--- src/rtl/sna_pkg.sv ---
// Shared SNA request-path definitions: defaults, packet lengths, FSM encoding
// and the header command-bit position used by the VC buffers and the transmitter.
package sna_pkg;

    localparam int NUM_VC_DEF = 8;
    localparam int FLIT_W_DEF = 32;

    localparam int WR_FLITS = 3;
    localparam int RD_FLITS = 2;

    // Bit of the header flit carrying the command (1 = write, 0 = read)
    localparam int HDR_CMD_BIT = FLIT_W_DEF - 1;

    localparam logic [0:0] ST_IDLE = 1'b0;
    localparam logic [0:0] ST_BUSY = 1'b1;

    function automatic logic [1:0] flit_target(input logic is_write);
        return is_write ? 2'(WR_FLITS) : 2'(RD_FLITS);
    endfunction

endpackage

--- src/rtl/sna_vc_arbiter_if.sv ---
// Flit stream from the VC arbiter to the SNA request transmitter.
// master = arbiter (drives the flit), slave = transmitter (drives tx_ready).
interface sna_vc_arbiter_if
    import sna_pkg::*;
#(
    parameter int NUM_VC = NUM_VC_DEF,
    parameter int FLIT_W = FLIT_W_DEF
);
    localparam int VC_W = (NUM_VC > 1) ? $clog2(NUM_VC) : 1;

    logic              tx_valid;
    logic              tx_ready;
    logic [FLIT_W-1:0] tx_flit;
    logic              tx_head;
    logic              tx_last;
    logic [VC_W-1:0]   tx_vc;

    modport master (
        output tx_valid,
        output tx_flit,
        output tx_head,
        output tx_last,
        output tx_vc,
        input  tx_ready
    );

    modport slave (
        input  tx_valid,
        input  tx_flit,
        input  tx_head,
        input  tx_last,
        input  tx_vc,
        output tx_ready
    );

endinterface

--- src/rtl/sna_rr_arbiter.sv ---
// Combinational round-robin picker: search starts at ptr+1, wraps modulo NUM_VC,
// and the first requesting VC wins.
module sna_rr_arbiter #(
    parameter int  NUM_VC = 8,
    localparam int VC_W   = (NUM_VC > 1) ? $clog2(NUM_VC) : 1
) (
    input  logic [NUM_VC-1:0] req,
    input  logic [VC_W-1:0]   ptr,
    output logic [NUM_VC-1:0] gnt,
    output logic [VC_W-1:0]   idx,
    output logic              any_gnt
);

    logic [VC_W-1:0] pos;

    // NOTE: every output gets a default before the loop so no latch can be inferred.
    always_comb begin
        gnt     = '0;
        idx     = '0;
        any_gnt = 1'b0;
        pos     = '0;
        // Scan farthest-first so the nearest requester after ptr is the final write.
        for (int k = NUM_VC; k >= 1; k--) begin
            pos = VC_W'((int'(ptr) + k) % NUM_VC);
            if (req[pos]) begin
                gnt      = '0;
                gnt[pos] = 1'b1;
                idx      = pos;
                any_gnt  = 1'b1;
            end
        end
    end

endmodule

--- src/rtl/sna_vc_arbiter.sv ---
// Packet-level round-robin VC arbiter for the SNA request path: holds the grant
// for a whole packet and caps transactions in flight at MAX_OUTST.
module sna_vc_arbiter
    import sna_pkg::*;
#(
    parameter int  NUM_VC    = NUM_VC_DEF,
    parameter int  FLIT_W    = FLIT_W_DEF,
    parameter int  MAX_OUTST = 4,
    localparam int VC_W      = (NUM_VC > 1) ? $clog2(NUM_VC) : 1,
    localparam int CNT_W     = $clog2(MAX_OUTST) + 1
) (
    input  logic                     clk,
    input  logic                     rst,
    input  logic [NUM_VC-1:0]        vc_valid,
    input  logic [NUM_VC-1:0]        vc_head,
    input  logic [NUM_VC-1:0]        vc_write,
    input  logic [NUM_VC*FLIT_W-1:0] vc_flit,
    output logic [NUM_VC-1:0]        vc_pop,
    sna_vc_arbiter_if.master         tx,
    input  logic                     rsp_done,
    output logic [CNT_W-1:0]         outst_cnt,
    output logic                     busy,
    output logic                     err_underflow
);

    logic [0:0]        state;
    logic [VC_W-1:0]   grant;
    logic [NUM_VC-1:0] grant_oh;
    logic [VC_W-1:0]   rr_ptr;
    logic [1:0]        flit_cnt;
    logic [1:0]        flit_tgt;

    logic [NUM_VC-1:0] eligible;
    logic [NUM_VC-1:0] pick_oh;
    logic [VC_W-1:0]   pick_idx;
    logic              pick_any;
    logic              arb_open;
    logic              xfer;
    logic              last_xfer;
    logic [FLIT_W-1:0] flit_arr [NUM_VC];

    for (genvar i = 0; i < NUM_VC; i++) begin : g_flit
        assign flit_arr[i] = vc_flit[i*FLIT_W +: FLIT_W];
    end

    // Only a buffer presenting a header may start a packet.
    assign eligible = vc_valid & vc_head;

    sna_rr_arbiter #(.NUM_VC(NUM_VC)) u_rr (
        .req     (eligible),
        .ptr     (rr_ptr),
        .gnt     (pick_oh),
        .idx     (pick_idx),
        .any_gnt (pick_any)
    );

    assign busy     = (state == ST_BUSY);
    assign arb_open = (state == ST_IDLE) && (outst_cnt < CNT_W'(MAX_OUTST));

    assign tx.tx_valid = busy & vc_valid[grant];
    assign tx.tx_flit  = busy ? flit_arr[grant] : '0;
    assign tx.tx_head  = busy && (flit_cnt == 2'd0);
    assign tx.tx_last  = busy && (flit_cnt == flit_tgt - 2'd1);
    assign tx.tx_vc    = grant;

    assign xfer      = tx.tx_valid & tx.tx_ready;
    assign last_xfer = xfer & tx.tx_last;
    assign vc_pop    = xfer ? grant_oh : '0;

    // NOTE: registers use non-blocking assignments so each one samples pre-edge values.
    always_ff @(posedge clk) begin
        if (rst) begin
            state    <= ST_IDLE;
            grant    <= '0;
            grant_oh <= '0;
            rr_ptr   <= VC_W'(NUM_VC - 1);
            flit_cnt <= '0;
            flit_tgt <= '0;
        end else if (state == ST_IDLE) begin
            if (arb_open && pick_any) begin
                grant    <= pick_idx;
                grant_oh <= pick_oh;
                flit_tgt <= flit_target(vc_write[pick_idx]);
                flit_cnt <= '0;
                state    <= ST_BUSY;
            end
        end else if (xfer) begin
            flit_cnt <= flit_cnt + 2'd1;
            if (tx.tx_last) begin
                rr_ptr <= grant;
                state  <= ST_IDLE;
            end
        end
    end

    // A completion and a new last flit in the same cycle cancel out.
    always_ff @(posedge clk) begin
        if (rst) begin
            outst_cnt     <= '0;
            err_underflow <= 1'b0;
        end else if (last_xfer && !rsp_done) begin
            outst_cnt <= outst_cnt + CNT_W'(1);
        end else if (rsp_done && !last_xfer) begin
            if (outst_cnt == '0) begin
                err_underflow <= 1'b1;
            end else begin
                outst_cnt <= outst_cnt - CNT_W'(1);
            end
        end
    end

endmodule

--- src/flat_wrapper.sv ---
// flat-port wrapper written by rule: the top's interface ports become plain ports
module sna_vc_arbiter_flat import sna_pkg::*;
#(
    parameter int  NUM_VC    = NUM_VC_DEF,
    parameter int  FLIT_W    = FLIT_W_DEF,
    parameter int  MAX_OUTST = 4,
    localparam int VC_W      = (NUM_VC > 1) ? $clog2(NUM_VC) : 1,
    localparam int CNT_W     = $clog2(MAX_OUTST) + 1
)
  (clk, rst, vc_valid, vc_head, vc_write, vc_flit, vc_pop, rsp_done, outst_cnt, busy, err_underflow, tx_tx_valid, tx_tx_flit, tx_tx_head, tx_tx_last, tx_tx_vc, tx_tx_ready);
  sna_vc_arbiter_if #(.NUM_VC(NUM_VC), .FLIT_W(FLIT_W)) tx_i ();
  input  logic clk;
  input  logic rst;
  input  logic [NUM_VC-1:0] vc_valid;
  input  logic [NUM_VC-1:0] vc_head;
  input  logic [NUM_VC-1:0] vc_write;
  input  logic [NUM_VC*FLIT_W-1:0] vc_flit;
  output logic [NUM_VC-1:0] vc_pop;
  input  logic rsp_done;
  output logic [CNT_W-1:0] outst_cnt;
  output logic busy;
  output logic err_underflow;
  output wire logic [$bits(tx_i.tx_valid)-1:0] tx_tx_valid;
  output wire logic [$bits(tx_i.tx_flit)-1:0] tx_tx_flit;
  output wire logic [$bits(tx_i.tx_head)-1:0] tx_tx_head;
  output wire logic [$bits(tx_i.tx_last)-1:0] tx_tx_last;
  output wire logic [$bits(tx_i.tx_vc)-1:0] tx_tx_vc;
  input wire logic [$bits(tx_i.tx_ready)-1:0] tx_tx_ready;
  assign tx_tx_valid = tx_i.tx_valid;
  assign tx_tx_flit = tx_i.tx_flit;
  assign tx_tx_head = tx_i.tx_head;
  assign tx_tx_last = tx_i.tx_last;
  assign tx_tx_vc = tx_i.tx_vc;
  assign tx_i.tx_ready = tx_tx_ready;
  sna_vc_arbiter #(.NUM_VC(NUM_VC), .FLIT_W(FLIT_W), .MAX_OUTST(MAX_OUTST)) u_core (.clk(clk), .rst(rst), .vc_valid(vc_valid), .vc_head(vc_head), .vc_write(vc_write), .vc_flit(vc_flit), .vc_pop(vc_pop), .tx(tx_i), .rsp_done(rsp_done), .outst_cnt(outst_cnt), .busy(busy), .err_underflow(err_underflow));
endmodule
--- config.mk ---
export PLATFORM = ihp-sg13g2
export DESIGN_NAME = sna_vc_arbiter_flat
export DESIGN_NICKNAME = d
export VERILOG_FILES = /design/src/rtl/sna_pkg.sv /design/src/rtl/sna_vc_arbiter_if.sv /design/src/rtl/sna_rr_arbiter.sv /design/src/rtl/sna_vc_arbiter.sv /design/src/flat_wrapper.sv
export SDC_FILE = /design/constraint.sdc
export NUM_CORES = 1
export LEC_CHECK = 0
export BUFFER_PORTS_ARGS = -buffer_cell sg13g2_buf_2
export CAP_MARGIN = 10
export CORE_ASPECT_RATIO = 0.8
export CORE_MARGIN = 20
export CORE_UTILIZATION = 30
export DETAILED_ROUTE_END_ITERATION = 7
export GPL_TIMING_DRIVEN = 0
export PLACE_DENSITY = 0.65
export SETUP_SLACK_MARGIN = 0.5
export SYNTH_ARGS = -nofsm -noshare
export SYNTH_HDL_FRONTEND = slang
export SYNTH_SLANG_ARGS = --single-unit
--- constraint.sdc ---
create_clock -name clk -period 3.72 [get_ports clk]
set_clock_uncertainty 0.2 [all_clocks]
set_input_delay 0.744 -clock clk [delete_from_list [all_inputs] [get_ports clk]]
set_output_delay 0.744 -clock clk [all_outputs]
set_load 0.02 [all_outputs]
--- ihp-sg13g2_excerpts/config.mk ---
# From ihp-sg13g2/config.mk (excerpt)
# A value set with ?= is a default, which the design's own settings replace.
export DONT_USE_CELLS += \
sg13g2_lgcp_1 \
sg13g2_sighold \
sg13g2_slgcp_1 \
sg13g2_dfrbp_2
export IO_PLACER_V ?= Metal2
export IO_PLACER_H ?= Metal3
export CORE_MARGIN ?= 17.5
export PLACE_DENSITY ?= 0.65
export MIN_ROUTING_LAYER    ?= Metal2
export MAX_ROUTING_LAYER    ?= Metal5
--- ihp-sg13g2_excerpts/tech.lef ---
# From ihp-sg13g2/lef/sg13g2_tech.lef (excerpt)
LAYER Metal1
  TYPE ROUTING ;
  DIRECTION HORIZONTAL ;
  PITCH 0.42 ;
  WIDTH 0.16 ;
END Metal1
LAYER Metal2
  TYPE ROUTING ;
  DIRECTION VERTICAL ;
  PITCH 0.48 ;
  WIDTH 0.20 ;
END Metal2
LAYER Metal3
  TYPE ROUTING ;
  DIRECTION HORIZONTAL ;
  PITCH 0.42 ;
  WIDTH 0.20 ;
END Metal3
LAYER Metal4
  TYPE ROUTING ;
  DIRECTION VERTICAL ;
  PITCH 0.48 ;
  WIDTH 0.20 ;
END Metal4
LAYER Metal5
  TYPE ROUTING ;
  DIRECTION HORIZONTAL ;
  PITCH 0.42 ;
  WIDTH 0.20 ;
END Metal5
# From ihp-sg13g2/lef/sg13g2_stdcell.lef (excerpt)
SITE CoreSite
  CLASS CORE ;
  SIZE 0.48 BY 3.78 ;
END CoreSite
--- ihp-sg13g2_excerpts/setRC.tcl ---
# From ihp-sg13g2/setRC.tcl (excerpt)
# Resistance in kohm and capacitance in pF, per um of wire. Final timing uses extracted values instead.
set_layer_rc -layer Metal2 -resistance 2.53519E-03 -capacitance 1.69121E-04
set_layer_rc -layer Metal3 -resistance 1.54329E-03 -capacitance 1.82832E-04
set_layer_rc -layer Metal4 -resistance 6.31424E-04 -capacitance 1.66454E-04
set_layer_rc -layer Metal5 -resistance 6.84051E-04 -capacitance 8.57431E-05
set_wire_rc -signal -resistance 2.07259E-03 -capacitance 1.73072E-04
set_wire_rc -clock -resistance 2.48603E-03 -capacitance 1.44812E-04
--- ihp-sg13g2_excerpts/cells.lib ---
/* Parts of the Liberty data used for synthesis and timing (excerpt, values as in the source). It
   holds, for a selection of cell families, the type with the most instances after synthesis (run
   1). It also covers part of the worst setup path after synthesis (run 1). Delay tables are given
   for some arcs of that path, cut to the rows and columns near its slews and loads. Other cells,
   attributes and tables are omitted. */
/* ihp-sg13g2/lib/sg13g2_stdcell_typ_1p20V_25C.lib */
library (sg13g2_stdcell_typ_1p20V_25C) {
  delay_model : table_lookup;
  capacitive_load_unit (1,pf);
  leakage_power_unit : "1pW";
  time_unit : "1ns";
  voltage_unit : "1V";
  input_threshold_pct_fall : 50;
  input_threshold_pct_rise : 50;
  nom_temperature : 25;
  nom_voltage : 1.2;
  output_threshold_pct_fall : 50;
  output_threshold_pct_rise : 50;
  slew_lower_threshold_pct_fall : 20;
  slew_lower_threshold_pct_rise : 20;
  slew_upper_threshold_pct_fall : 80;
  slew_upper_threshold_pct_rise : 80;
  operating_conditions (sg13g2_stdcell_typ_1p20V_25C) {
    process : 1;
    temperature : 25;
    voltage : 1.2;
  }
  lu_table_template (TIMING_DELAY_7x7ds1) {
    variable_1 : input_net_transition;
    variable_2 : total_output_net_capacitance;
  }
  cell (sg13g2_a21oi_1) {
    area : 9.072;
    cell_leakage_power : 114.477;
    pin (Y) {
      direction : "output";
      function : "!((A1*A2)+B1)";
      timing () {
        related_pin : "A1";
        timing_sense : negative_unate;
        timing_type : combinational;
        cell_rise (TIMING_DELAY_7x7ds1) {
          index_1 ("0.0186, 0.0966");
          index_2 ("0.001, 0.0234, 0.039");
          values ( \
            "0.0469102, 0.178703, 0.268736", \
            "0.0726478, 0.211162, 0.301619" \
          );
        }
      }
    }
    pin (A1) {
      direction : "input";
      capacitance : 0.00301392;
      rise_capacitance : 0.00298592;
      fall_capacitance : 0.00304192;
    }
    pin (A2) {
      direction : "input";
      capacitance : 0.00304949;
      rise_capacitance : 0.00309582;
      fall_capacitance : 0.00300316;
    }
    pin (B1) {
      direction : "input";
      capacitance : 0.00287829;
      rise_capacitance : 0.0029488;
      fall_capacitance : 0.00280779;
    }
  }
  cell (sg13g2_buf_8) {
    area : 23.5872;
    pin (X) {
      direction : "output";
      function : "A";
      timing () {
        related_pin : "A";
        timing_sense : positive_unate;
        timing_type : combinational;
        cell_rise (TIMING_DELAY_7x7ds1) {
          index_1 ("0.0186, 0.0966");
          index_2 ("0.001, 0.1872, 0.312");
          values ( \
            "0.0558704, 0.128711, 0.172578", \
            "0.0936785, 0.167695, 0.211413" \
          );
        }
      }
    }
    pin (A) {
      direction : "input";
      capacitance : 0.00856578;
      rise_capacitance : 0.00870885;
      fall_capacitance : 0.00842272;
    }
  }
  cell (sg13g2_mux4_1) {
    area : 38.1024;
    cell_leakage_power : 464.975;
    pin (X) {
      direction : "output";
      function : "(A0*(!S0*!S1))+(A1*(S0*!S1))+(A2*(!S0*S1))+(A3*(S0*S1))";
      timing () {
        related_pin : "A1";
        timing_sense : positive_unate;
        timing_type : combinational;
        cell_rise (TIMING_DELAY_7x7ds1) {
          index_1 ("0.0186, 0.0966");
          index_2 ("0.001, 0.0234, 0.039");
          values ( \
            "0.133116, 0.212433, 0.257277", \
            "0.16857, 0.248164, 0.293081" \
          );
        }
      }
    }
    pin (A0) {
      direction : "input";
      capacitance : 0.0027824;
      rise_capacitance : 0.00282588;
      fall_capacitance : 0.00273892;
    }
    pin (A1) {
      direction : "input";
      capacitance : 0.00275974;
      rise_capacitance : 0.00280055;
      fall_capacitance : 0.00271894;
    }
    pin (A2) {
      direction : "input";
      capacitance : 0.00278105;
      rise_capacitance : 0.0028228;
      fall_capacitance : 0.0027393;
    }
    pin (A3) {
      direction : "input";
      capacitance : 0.00284281;
      rise_capacitance : 0.00288339;
      fall_capacitance : 0.00280222;
    }
    pin (S0) {
      direction : "input";
      capacitance : 0.00824878;
      rise_capacitance : 0.00983066;
      fall_capacitance : 0.0066669;
    }
    pin (S1) {
      direction : "input";
      capacitance : 0.00501805;
      rise_capacitance : 0.0050733;
      fall_capacitance : 0.0049628;
    }
  }
  cell (sg13g2_nand2_1) {
    area : 7.2576;
    cell_leakage_power : 81.2456;
    pin (Y) {
      direction : "output";
      function : "!(A*B)";
      timing () {
        related_pin : "B";
        timing_sense : negative_unate;
        timing_type : combinational;
        cell_fall (TIMING_DELAY_7x7ds1) {
          index_1 ("0.0186, 0.0966, 0.174");
          index_2 ("0.001, 0.0234");
          values ( \
            "0.0350609, 0.128175", \
            "0.0596944, 0.16506", \
            "0.0739712, 0.196359" \
          );
        }
      }
    }
    pin (A) {
      direction : "input";
      capacitance : 0.00288593;
      rise_capacitance : 0.00292764;
      fall_capacitance : 0.00284422;
    }
    pin (B) {
      direction : "input";
      capacitance : 0.00297812;
      rise_capacitance : 0.00309603;
      fall_capacitance : 0.0028602;
    }
  }
}
Word level (Yosys, flattened, before mapping)
Cells that the tools add are included.
{"block": "totals", "word_cells": 151, "inputBits": 284, "regBits": 23}
{"block": "classes", "eq_ne": 3, "add_sub_neg": 12, "n_reduce_logical": 25, "bitwise_logic": 7, "n_mux": 76, "order_cmp": 20}
{"cell": "binary-select mux 32 bit (select 3 bit)", "n": 1}
{"cell": "2-to-1 mux 32 bit", "n": 3}
{"cell": "2-to-1 mux 8 bit", "n": 9}
{"cell": "less-than comparator 3 x 4 -> 1 bit, second input constant", "n": 10}
{"cell": "2-to-1 mux 3 bit", "n": 11}
{"cell": "2-to-1 mux 1 bit", "n": 31}
{"cell": "binary-select mux 1 bit (select 3 bit)", "n": 10}
{"cell": "demux 1 bit (select 3 bit)", "n": 8}
{"cell": "greater-or-equal comparator 3 x 1 -> 1 bit, second input constant", "n": 8}
{"cell": "logical AND 1 bit", "n": 14}
{"cell": "adder 3 bit, second input constant", "n": 4}
{"cell": "adder 3 x 1 -> 3 bit, second input constant", "n": 3}
{"cell": "bitwise AND 8 bit", "n": 1}
{"cell": "adder 3 x 2 -> 3 bit, second input constant", "n": 2}
{"cell": "2-to-1 mux 2 bit", "n": 3}
{"cell": "AND reduction 2 bit", "n": 3}
{"cell": "AND reduction 3 bit", "n": 2}
{"cell": "greater-or-equal comparator 4 bit, second input constant", "n": 1}
{"cell": "inverter 3 -> 4 bit", "n": 1}
{"cell": "nonzero test 2 bit", "n": 2}
{"cell": "bitwise AND 1 bit", "n": 3}
{"cell": "logical NOT 3 bit", "n": 1}
{"cell": "less-than comparator 3 bit, second input constant", "n": 1}
{"cell": "subtractor 3 x 1 -> 3 bit, second input constant", "n": 1}
{"cell": "other kinds (8)", "n": 10}

Longest topological paths before layout
Gate-level depths: netlist (run 1).
{"block": "logic_depth", "ltp_word": 14, "depth_mapped": 13, "mapped_depth_nobuf": 9}

Cells and area by module
Synthesis (run 1) repeated with hierarchy kept, for this count alone.
{"block": "unflattened", "hier_cells": 658, "area_unflattened_um2": 9350.8}
{"module": "sna_vc_arbiter", "instances": 1, "seq_area_each_um2": 1126.7, "cells_per_inst": 349, "area_per_inst_um2": 5929.5}
{"module": "sna_rr_arbiter", "instances": 1, "seq_area_each_um2": 0.0, "cells_per_inst": 309, "area_per_inst_um2": 3421.3}

Worst setup path after synthesis (run 1)
Ideal clock, no wire load.
{"block": "synth_timing", "kind": "input port to output port", "startpoint": "input vc_valid[6]", "endpoint": "output vc_pop[0]", "required_ns": 2.776, "n_path_buf": 3, "arrival_ns": 1.736, "stages": 8, "path_slack_ns": 1.040, "path_cell_list": "buf_8 mux4_1 nand2_1 a21oi_1 and2_1 buf_1 buf_1 and2_1"}
{"block": "synth_between", "elab_chain_cells": 5}
{"element": "from (decl)", "line_no": "flat_wrapper.sv:14", "text": "input logic [NUM_VC-1:0] vc_valid;"}
{"element": "binary-select mux 1 bit (select 3 bit)", "line_no": "sna_vc_arbiter.sv:60", "text": "assign tx.tx_valid = busy & vc_valid[grant];"}
{"element": "2-to-1 mux 1 bit (not written as such)", "line_no": "sna_vc_arbiter.sv:60"}
{"element": "bitwise AND 1 bit", "line_no": "sna_vc_arbiter.sv:60"}
{"element": "net tx_tx_valid", "line_no": "flat_wrapper.sv:23", "text": "output wire logic [$bits(tx_i.tx_valid)-1:0] tx_tx_valid;"}
{"element": "bitwise AND 1 bit", "line_no": "sna_vc_arbiter.sv:66", "text": "assign xfer = tx.tx_valid & tx.tx_ready;"}
{"element": "2-to-1 mux 8 bit", "line_no": "sna_vc_arbiter.sv:68", "text": "assign vc_pop = xfer ? grant_oh : '0;"}
{"element": "to (decl)", "line_no": "flat_wrapper.sv:18", "text": "output logic [NUM_VC-1:0] vc_pop;"}
The timed path passes the listed nets, and every way through them passes these cells. The select of a mux whose other input is x is not followed.

Final worst setup path (run 1)
{"block": "layout_timing", "startpoint": "register u_core.grant[2] (netlist: u_core.tx.tx_vc[2])", "endpoint": "output tx_tx_flit[22]"}
{"block": "layout_between", "elab_chain_cells": 5}
{"element": "from (decl)", "line_no": "sna_vc_arbiter.sv:27", "text": "logic [VC_W-1:0] grant;"}
{"element": "from (signal assigned)", "line_no": "sna_vc_arbiter.sv:81", "text": "grant <= pick_idx;"}
{"element": "inverter 3 -> 4 bit (not written as such)", "line_no": "sna_vc_arbiter.sv:61", "text": "assign tx.tx_flit = busy ? flit_arr[grant] : '0;"}
{"element": "binary-select mux 32 bit (select 3 bit)", "line_no": "sna_vc_arbiter.sv:61"}
{"element": "2-to-1 mux 32 bit (not written as such) (2 in a row)", "line_no": "sna_vc_arbiter.sv:61"}
{"element": "2-to-1 mux 32 bit", "line_no": "sna_vc_arbiter.sv:61"}
{"element": "to (decl)", "line_no": "flat_wrapper.sv:24", "text": "output wire logic [$bits(tx_i.tx_flit)-1:0] tx_tx_flit;"}
Every way passes these cells. The select of a mux whose other input is x is not followed.

Cells and area after synthesis (run 1), for the excerpt's cell types
{"cell": "mux4_1", "n": 82, "total_area_um2": 3124.4}
{"cell": "a21oi_1", "n": 78, "total_area_um2": 707.6}
{"cell": "nand2_1", "n": 76, "total_area_um2": 551.6}
{"cell": "buf_8", "n": 10, "total_area_um2": 235.9}
{"cell": "other types (34)", "n": 399, "total_area_um2": 4736.6}
{"cell": "all cells", "n": 645, "total_area_um2": 9356.1}

Worst setup path after synthesis (run 1), arc by arc
Ideal clock, no wire load.
{"block": "synth_launch", "kind": "input port to output port", "input_arrival_ns": 0.7440}
{"cell": "buf_8", "arc": "A->X", "edges": "rise->rise", "input_slew_ns": 0.0000, "load_cap_pF": 0.0205, "arc_delay_ns": 0.0544}
{"cell": "mux4_1", "arc": "A1->X", "edges": "rise->rise", "input_slew_ns": 0.0229, "load_cap_pF": 0.0031, "arc_delay_ns": 0.1425}
{"cell": "nand2_1", "arc": "B->Y", "edges": "rise->fall", "input_slew_ns": 0.0357, "load_cap_pF": 0.0030, "arc_delay_ns": 0.0492}
{"cell": "a21oi_1", "arc": "A1->Y", "edges": "fall->rise", "input_slew_ns": 0.0379, "load_cap_pF": 0.0226, "arc_delay_ns": 0.1819}
{"cell": "and2_1", "arc": "B->X", "edges": "rise->rise", "input_slew_ns": 0.2127, "load_cap_pF": 0.0023, "arc_delay_ns": 0.1346}
{"cell": "buf_1", "arc": "A->X", "edges": "rise->rise", "input_slew_ns": 0.0288, "load_cap_pF": 0.0194, "arc_delay_ns": 0.1080}
{"cell": "buf_1", "arc": "A->X", "edges": "rise->rise", "input_slew_ns": 0.0879, "load_cap_pF": 0.0267, "arc_delay_ns": 0.1546}
{"cell": "and2_1", "arc": "B->X", "edges": "rise->rise", "input_slew_ns": 0.1172, "load_cap_pF": 0.0200, "arc_delay_ns": 0.1667}
{"block": "synth_path_end", "arrival_ns": 1.7360, "required_ns": 2.7760, "path_slack_ns": 1.0400}

==> flow_summary.yaml, run 1 <==
outcome:
  status: "finished clean"
routing:
  drc: 0
  routed_wl_mm: 39.1
  vias: 6719
  wire_per_inst_um: 36.9
  drt-initial-drc-count: 382
  final_antenna_net_count: 0
  dr.pass1.iters: 4
  viasPerCell: 6.36
final_layout:
  fin_area_um2: 13000
  final_cell_mix: "buf_2 (345), buf_1 (104), mux4_1 (82)"
  area_delta_synth_final_pct: 39.2
  nets: 1342
  diodes: 0
  layout-drive-gt1-share_pct: 35.8
  mostFrequentLayoutCell: "buf_2"
  final_cells: 1057
critical_path:
  max_stage_delay_ns: 0.37
  path_class: "reg2out"
  crit_fanout: 8
  slowest_stage: "buf_1"
  critPathRequiredTime_ns: 2.78
  startpoint_type: "register"
  worst_path_most_repeated_cell: "buf_1"
  cp-end-kind: "primary output"
  arrival_ns: 2.15
  worstPathCellList: "buf_2 -> buf_1 -> buf_1 -> buf_1 -> buf_1 -> mux4_1 -> nand2_1 -> a21oi_1 -> buf_2"
placement:
  dp_cells: 1051
  post-place-ws_ns: 0.708
  io_buffer_count: 331
  routabilityCongestion: 0.559
  postPlaceCellArea_um2: 12900
  dp_hpwl_mm: 34.6
floorplanning:
  taps: 0
  rows: 41
  num_io_pins: 335
  dieArea_um2: 47000
  start_util_pct: 30.6
  core_region_area_um2: 30600
  die_h_um: 198
  die_x_um: 237
global_route:
  grt_usage_pct: 10.2
  grt_pass1_wl_mm: 54.0
  grt_pass1_vias: 6693
  grt_max_degree: 9
  use_metal4_pct: 0.212
  grt_use_metal3_pct: 17.6
  busiest_layer: "Metal2"
  grt_overflow: 0
  metal2_usage_pct: 23.6
  antenna_found_initial: 0
synthesis:
  yosys_warnings: 1
  yosysUniqueCellTypes: 38
  synth_seq_cells: 23
  synthCells: 645
  avgSynthCellArea_um2: 14.5
  ys.flop_type: "dfrbpq_1"
  synth-seq-area-share_pct: 12.0
  synth_area_um2: 9360
pwr:
  power_density_nw_per_um2: 92.1
  power.total_uw: 1200
  vdd.ir_drop.worst_v: 0.00380
  p_leak_uw: 1.17
hold_path:
  hold_path_class: "reg2reg"
sta:
  tightest_slew_ns: 0.421
  min_period_ns: 3.10
  fin_crit_sh_pct: 83.3
  drv_fanout: 0
  grt_setup_unrepaired: "no"
  fin_ws_ns: 0.623
  fmax_ghz: 0.323
  slew_violations: 0
  tns_ns: 0
  hold_viol: 0
  slew_headroom_pct: 83.2
  setup_viol: 0
cts:
  clock_sinks: 23
  cts_tree: "done"
  clock_path_buffers: 2
  cts-root-buf: "buf_8"
  clk_latency_ns: 0.14
  clk_pin_slew_worst_paths_ns: 0.03
  cts_buffers: 5
  postCtsSetupRepairBufs: 0
  cts_max_level: 2
flow_run:
  maxCapViolCount: 0
[timing repair]
item	in CTS	in global routing
gates resized for setup	0	1
setup endpoints to repair	0	1
hold buffers	0	0
[report_power, final]
part / internal [uW] / switching, uW / total [uW]
Combinational: 359 / 317 / 676
Sequential: 354 / 6.41 / 360
Clock: 99.9 / 62.6 / 164
Total: 813 / 386 / 1200
[registers in the layout, indices dropped and copies added (netlist names)]
name                  count
u_core.err_underflow      1
u_core.flit_cnt           2
u_core.rr_ptr             3
u_core.tx.tx_vc           3
u_core.outst_cnt          3
u_core.busy               1
u_core.flit_tgt           2
u_core.grant_oh           8
[path summary, 6_finish.rpt]
kind              cells after the start                 start              endpoint  slack [ns]
hold reg to reg                       2  u_core.err_underflow  u_core.err_underflow        0.09
setup reg to reg                     16      u_core.rr_ptr[0]    u_core.grant_oh[3]        0.82
hold / removal                        2  u_core.err_underflow  u_core.err_underflow        0.09
setup / recovery                      9    u_core.tx.tx_vc[2]        tx_tx_flit[22]        0.62
[cell families (layout without fill, tap and decap cells)]
kind of cell | count (synthesis) | after routing | share of synthesized area [%]
XOR/XNOR | 4 | 4 | 0.621
AND/OR/NAND/NOR | 254 | 254 | 23.5
flip-flops | 23 | 23 | 12.0
multiplexers | 95 | 95 | 36.0
buffers and inverters | 104 | 494 | 10.2
other | 1 | 23 | 0.0776
AO/OA/AOI/OAI | 164 | 164 | 17.7
[metrics by stage]
stage / hold WS, ns / util (%)
floorplan: 0.0653 / -
global placement: 0.0742 / 40.9
detailed placement: 0.0851 / 42.2
CTS: 0.0930 / 42.6
global route: 0.106 / 42.6
finish: 0.0862 / 42.6
[metal layers]
metal | routed length [um] | up-vias
Metal2 | 18400 | 3183
Metal1 | - | 3288
Metal5 | 29 | -
Metal4 | 1280 | 5
Metal3 | 19300 | 243
[area by class of cell]
cell class | count | area, um2
buffer | 81 | 818
fill | 1962 | 17500
timing repair buffer | 384 | 3390
inverter | 23 | 132
sequential | 23 | 1130
clock buffer | 5 | 118
tie | 23 | 167
multi-input combinational | 517 | 7270
clock inverter | 1 | 5.44
[synth_stat cells (6+ instances only)]
master    count  share of area [%]
a21o_1       15                2.0
a21oi_1      78                7.6
a221oi_1     13                2.0
a22oi_1      20                2.3
and2_1       25                2.4
buf_1        52                4.0
buf_2        13                1.3
buf_4         6               0.93
buf_8        10                2.5
dfrbpq_1     23                 12
inv_1        21                1.2
mux2_1       11                2.1
mux4_1       82                 33
nand2_1      76                5.9
nand2b_1     37                3.6
nand3_1      13                1.3
nand4_1       6               0.70
nor2_1       44                3.4
nor2b_1       8               0.78
nor3_1       15                1.5
o21ai_1      37                3.6
[critical path: cells and delay by family, from the launching register on]
kind            cells  cell delay [ns]
buf+inv             6             1.34
mux                 1             0.35
flops               1             0.20
compound gates      1             0.06
simple gates        1             0.05
Note: power is estimated with default switching activity, not from simulation.
==> run 2, diff against run 1 <==
--- a/config.mk
+++ b/config.mk
@@ -5,6 +5,7 @@
 export SDC_FILE = /design/constraint.sdc
 export NUM_CORES = 1
 export LEC_CHECK = 0
+export ABC_AREA = 1
 export BUFFER_PORTS_ARGS = -buffer_cell sg13g2_buf_2
 export CAP_MARGIN = 10
 export CORE_ASPECT_RATIO = 0.8
@@ -12,7 +13,7 @@
 export CORE_UTILIZATION = 30
 export DETAILED_ROUTE_END_ITERATION = 7
 export GPL_TIMING_DRIVEN = 0
-export PLACE_DENSITY = 0.65
+export PLACE_DENSITY = 0.66
 export SETUP_SLACK_MARGIN = 0.5
 export SYNTH_ARGS = -nofsm -noshare
 export SYNTH_HDL_FRONTEND = slang
==> constraint.sdc (replaced) <==
create_clock -name clk -period 2.9 [get_ports clk]
set_clock_uncertainty 0.2 [all_clocks]
set_input_delay 0.58 -clock clk [delete_from_list [all_inputs] [get_ports clk]]
set_output_delay 0.58 -clock clk [all_outputs]
set_load 0.02 [all_outputs]
==> run 2 against run 1 <==
Compared with the run above: clock power grew 27%; global-route usage grew 1.7 points; power grew to 3.1 times the previous value; area after synthesis shrank 4.9%; sequential share of layout area shrank 0.67 points; non-clock buffer count increased by 90; first-iteration DRC count is 62% higher; die area fell by 4.0%; flip-flop and latch count stayed put; register-to-register slack lost 0.42 ns; critical path depth increased by 16.
==> flow_summary.yaml, run 2 <==
outcome:
  status: "finished clean"
pwr:
  p_sw_share_pct: 47.1
  power_density_nw_per_um2: 259
  vdd.ir_drop.worst_v: 0.00389
  p_int_uw: 1940
  power_frac_seq_pct: 16.6
  combPwrFrac_pct: 77.7
  clkPwrFrac_pct: 5.7
  p_leak_uw: 1.01
  p_sw_uw: 1730
global_route:
  busiest_layer: "Metal2"
  grt_pass1_wl_mm: 60.0
  grt_usage_pct: 11.9
  grt_pass1_vias: 8078
  use_metal4_pct: 0.369
  grt_use_metal3_pct: 20.7
  grt_overflow: 0
  antenna_found_initial: 0
  metal2_usage_pct: 27.3
  grt_max_degree: 9
cts:
  cts_buffers: 5
  clock_sinks: 23
  cts-root-buf: "buf_8"
  ctsHoldBuffers: 0
  clk_latency_ns: 0.14
  cts_max_level: 2
  cts_tree: "done"
  clk_pin_slew_worst_paths_ns: 0.03
  clock_path_buffers: 2
critical_path:
  r2r_cells: 28
  cp-end-kind: "register"
  critPathRequiredTime_ns: 2.72
  arrival_ns: 2.38
  path_class: "in2reg"
  crit_fanout: 2
  startpoint_type: "input pin"
hold_path:
  hold_depth: 2
  hold_path_class: "reg2reg"
routing:
  vias: 8444
  final_antenna_net_count: 0
  wire_per_inst_um: 30.7
  drc: 0
  dr.pass1.iters: 4
  drt-initial-drc-count: 619
  viasPerCell: 5.99
  routed_wl_mm: 43.3
floorplanning:
  core_region_area_um2: 29000
  rows: 40
  taps: 0
  num_io_pins: 335
  die_h_um: 194
  start_util_pct: 30.6
  dieArea_um2: 45100
  die_x_um: 233
flow_run:
  maxCapViolCount: 0
sta:
  grt_setup_unrepaired: "yes"
  fmax_ghz: 0.391
  fin_crit_sh_pct: 88.3
  tns_ns: 0
  min_period_ns: 2.56
  tightest_slew_ns: 0.344
  slew_violations: 0
  drv_fanout: 0
  slew_headroom_pct: 86.3
  fin_ws_ns: 0.340
  setup_viol: 0
  hold_viol: 0
final_layout:
  nets: 1695
  layout-drive-gt1-share_pct: 33.2
  final_cells: 1410
  final_cell_mix: "buf_2 (352), o21ai_1 (175), a21oi_1 (155)"
  top_register: "u_core.grant_oh"
  nFillCells: 1893
  mostFrequentLayoutCell: "buf_2"
  area_delta_synth_final_pct: 59.0
  postLayoutCoreUtil_pct: 48.7
  largest_register_ffs: 8
  diodes: 0
synthesis:
  synth_seq_cells: 23
  yosys_warnings: 1
  synth_most_common_cell: "o21ai_1"
  yosysTopAreaCell: "o21ai_1"
  synth_area_um2: 8900
  synth-seq-area-share_pct: 12.7
  yosys-top-cells-area: "o21ai_1 (18%), a21oi_1 (16%), dfrbpq_1 (13%), nand2_1 (7.4%), mux2_1 (6.5%)"
  yosysUniqueCellTypes: 32
  synth_commonest_cells: "o21ai_1 (175), a21oi_1 (161), inv_1 (100)"
  ys.flop_type: "dfrbpq_1"
  avgSynthCellArea_um2: 9.93
  synthCells: 896
  synth_top_area_share_pct: 17.8
placement:
  dp_hpwl_mm: 36.7
  dp_cells: 1320
  post-place-ws_ns: -0.260
  routabilityCongestion: 0.682
  io_buffer_count: 333
-- run 2: final cells by class --
type,instances,area [um2],share of cell area (%)
timing repair buffer,486,4800,33.9
tie,23,167,1.18
buffer,69,664,4.69
multi-input combinational,696,6640,47.0
clock buffer,5,118,0.834
inverter,107,619,4.37
clock inverter,1,5.44,0.0385
sequential,23,1130,7.98
-- run 2: metrics by stage --
step | area [um2] | hold slack [ns] | power, uW
CTS | 13300 | 0.0996 | 3290
global placement | 12100 | 0.0877 | 2790
global route | 14100 | 0.135 | 3900
finish | 14100 | 0.102 | 3670
floorplan | 9060 | 0.0824 | 2050
detailed placement | 12600 | 0.0910 | 2960
-- run 2: repair_timing --
action                                  4_1_cts  5_1_grt
cloned                                        0        0
endpoints found under the setup margin       54       54
resized for setup                            56       90
setup buffers                                49       35
pin swaps                                    12       21
-- run 2: cells by family (layout without fill, tap and decap cells) --
group | after synthesis | in the layout | share of synthesized area [%]
AO/OA/AOI/OAI | 383 | 383 | 40.3
XOR/XNOR | 9 | 9 | 1.47
buffers and inverters | 176 | 668 | 13.6
flip-flops | 23 | 23 | 12.7
multiplexers | 32 | 32 | 6.53
other | 1 | 23 | 0.0816
AND/OR/NAND/NOR | 272 | 272 | 25.3
-- run 2: final timing paths --
path	from	end	slack, ns
worst min register to register	u_core.err_underflow	u_core.err_underflow	0.10
worst max register to register	u_core.rr_ptr[0]	u_core.grant_oh[2]	0.40
worst max-delay path	vc_head[1]	u_core.grant_oh[2]	0.34
worst min-delay path	u_core.err_underflow	u_core.err_underflow	0.10
-- run 2: routing by layer --
metal	vias up	routed length [um]	share of wire [%]
Metal1	4067	-	-
Metal2	3913	19600	45
Metal3	451	20500	47
Metal4	13	3040	7.0
Metal5	-	111	0.26
-- run 2: worst max-delay path, stage by stage --
cell and delay [ns]:
buf_2 0.06, nand3_1 0.11, nand3_1 0.10, nand2_2 0.07
buf_1 0.08, buf_1 0.07, buf_1 0.07, buf_1 0.06
buf_1 0.06, buf_1 0.06, buf_1 0.06, buf_2 0.07
buf_1 0.07, buf_1 0.08, buf_1 0.07, buf_1 0.06
buf_1 0.06, buf_1 0.06, buf_1 0.07, buf_2 0.08
nor2_2 0.06, a21oi_2 0.07, o21ai_1 0.06, a22oi_1 0.10
a21oi_1 0.08
-- run 2: power by group through the flow --
stage,registers (uW),clock network (uW),logic (uW)
3_5_place_dp,610,0,2350
2_1_floorplan,615,0,1440
5_1_grt,619,226,3060
4_1_cts,608,213,2460
6_report,609,208,2850
3_3_place_gp,609,0,2180
==> run 3, diff against run 2 <==
==> constraint.sdc (replaced) <==
create_clock -name clk -period 2.9 [get_ports clk]
set_clock_uncertainty 0.2 [all_clocks]
set_input_delay 0.58 -clock clk [delete_from_list [all_inputs] [get_ports clk]]
set_output_delay 0.58 -clock clk [all_outputs]
set_load 0.005 [all_outputs]
==> run 3 against run 2 <==
Compared with the run above: cell area barely moved; critical path type unchanged; power fell by 3.4%; fmax rose by 0.58%; routed wire length barely moved; worst hold slack improved by 0.0015 ns; sequential power barely moved; setup slack improved by 0.015 ns; register-to-register slack barely moved; combinational power fell by 4%; non-clock buffer count did not move; count of clock-buffer cells in the layout did not move.
==> flow_summary.yaml, run 3 (same netlist as run 2, synthesis figures left out) <==
cts:
  clock_path_buffers: 2
  cts-root-buf: "buf_8"
  cts_buffers: 5
  clock_sinks: 23
  clk_pin_slew_worst_paths_ns: 0.03
  cts_tree: "done"
  clk_latency_ns: 0.14
  ctsHoldBuffers: 0
  cts_max_level: 2
floorplanning:
  rows: 40
  die_x_um: 233
  dieArea_um2: 45100
  num_io_pins: 335
  die_h_um: 194
  core_region_area_um2: 29000
  taps: 0
  start_util_pct: 30.6
critical_path:
  cp-end-kind: "register"
  startpoint_type: "input pin"
  r2r_slack_ns: 0.40
  critPathRequiredTime_ns: 2.72
  path_class: "in2reg"
  arrival_ns: 2.37
  worst_r2r_endpoint: "u_core.grant_oh[2]"
  r2r_cells: 28
  crit_fanout: 2
  worstReg2RegStart: "u_core.rr_ptr[0]"
final_layout:
  area_delta_synth_final_pct: 59.1
  fin_area_um2: 14200
  final_cell_mix: "buf_2 (355), o21ai_1 (175), a21oi_1 (156)"
  mostFrequentLayoutCell: "buf_2"
  diodes: 0
  top_register: "u_core.grant_oh"
  layout-drive-gt1-share_pct: 33.4
  nets: 1695
  largest_register_ffs: 8
sta:
  tightest_slew_ns: 0.354
  drv_fanout: 0
  fin_ws_ns: 0.355
  grt_setup_unrepaired: "yes"
  tns_ns: 0
  min_period_ns: 2.55
  fin_crit_sh_pct: 87.8
  fmax_ghz: 0.393
  slew_headroom_pct: 85.9
  hold_viol: 0
  slew_violations: 0
  setup_viol: 0
routing:
  drc: 0
  dr.pass1.iters: 5
  viasPerCell: 5.99
  vias: 8439
  routed_wl_mm: 43.3
  final_antenna_net_count: 0
  drt-initial-drc-count: 672
  wire_per_inst_um: 30.7
global_route:
  grt_pass1_wl_mm: 60.0
  grt_usage_pct: 11.9
  grt_pass1_vias: 8087
  grt_max_degree: 9
  grt_overflow: 0
  antenna_found_initial: 0
outcome:
  status: "finished clean"
placement:
  post-place-ws_ns: -0.260
  dp_hpwl_mm: 36.7
  io_buffer_count: 333
  routabilityCongestion: 0.682
  postPlaceCellArea_um2: 12600
pwr:
  power_density_nw_per_um2: 250
  p_leak_uw: 1.01
  vdd.ir_drop.worst_v: 0.00422
hold_path:
  hold_path_startpoint: "u_core.err_underflow"
  hold_path_class: "reg2reg"
  hold_path_end: "u_core.err_underflow"
  hold_depth: 2
flow_run:
  maxCapViolCount: 0
[run 3: layer usage]
metal | vias to the layer above | track usage, % | wire length (um)
Metal5 | - | 0 | 21
Metal3 | 452 | 20.8 | 20700
Metal1 | 4070 | - | -
Metal4 | 4 | 0.369 | 3110
Metal2 | 3913 | 27.3 | 19500
[run 3: area by class of cell]
cell class	instances	area (um2)
clock inverters	1	5.44
inverters	107	619
repair buffers	486	4810
clock buffers	5	118
multi-input cells	696	6650
fillers	1890	14900
tie cells	23	167
plain buffers	69	657
flip-flops and latches	23	1130
[run 3: timing repair]
action	in CTS	in global routing
gates resized for setup	51	92
endpoints found under the setup margin	49	54
hold endpoints to repair	0	0
pin swaps	14	22
setup buffers	51	33
[run 3: how the worst max path moves through the flow]
stage	endpoint	from	slack, ns	cells after the start
2_1_floorplan	u_core.flit_cnt[1]	vc_head[3]	0.83	15
3_3_place_gp	u_core.flit_tgt[0]	vc_valid[3]	0.37	17
5_1_grt	u_core.grant_oh[2]	vc_valid[3]	0.22	25
6_report	u_core.grant_oh[2]	vc_head[0]	0.35	25
4_1_cts	u_core.grant_oh[5]	vc_valid[2]	0.49	21
3_5_place_dp	u_core.grant_oh[5]	vc_valid[3]	-0.26	20
[run 3: metrics by stage]
stage	cells	power, uW	utilization, %	hold slack [ns]
after floorplan	918	1930	-	0.0822
after global placement	1251	2670	41.6	0.0877
after detailed placement	1320	2840	43.3	0.0910
after CTS	1377	3150	45.7	0.0996
after global routing	1410	3780	48.8	0.137
final	1410	3540	48.8	0.103
[run 3: power breakdown]
part           switching [uW]  internal (uW)
clock                    80.7            128
sequential               48.0            559
combinational            1480           1250
[run 3: critical path, stage by stage]
cell and delay, ns:
buf_8 0.05, nand3_1 0.11, nand3_1 0.10, nand2_2 0.07, buf_1 0.08, buf_1 0.06
buf_1 0.07, buf_1 0.07, buf_1 0.06, buf_1 0.06, buf_1 0.06, buf_2 0.07
buf_1 0.07, buf_1 0.08, buf_1 0.07, buf_1 0.06, buf_1 0.06, buf_1 0.06
buf_1 0.07, buf_2 0.08, nor2_2 0.06, a21oi_2 0.07, o21ai_1 0.06, a22oi_1 0.10
a21oi_1 0.08
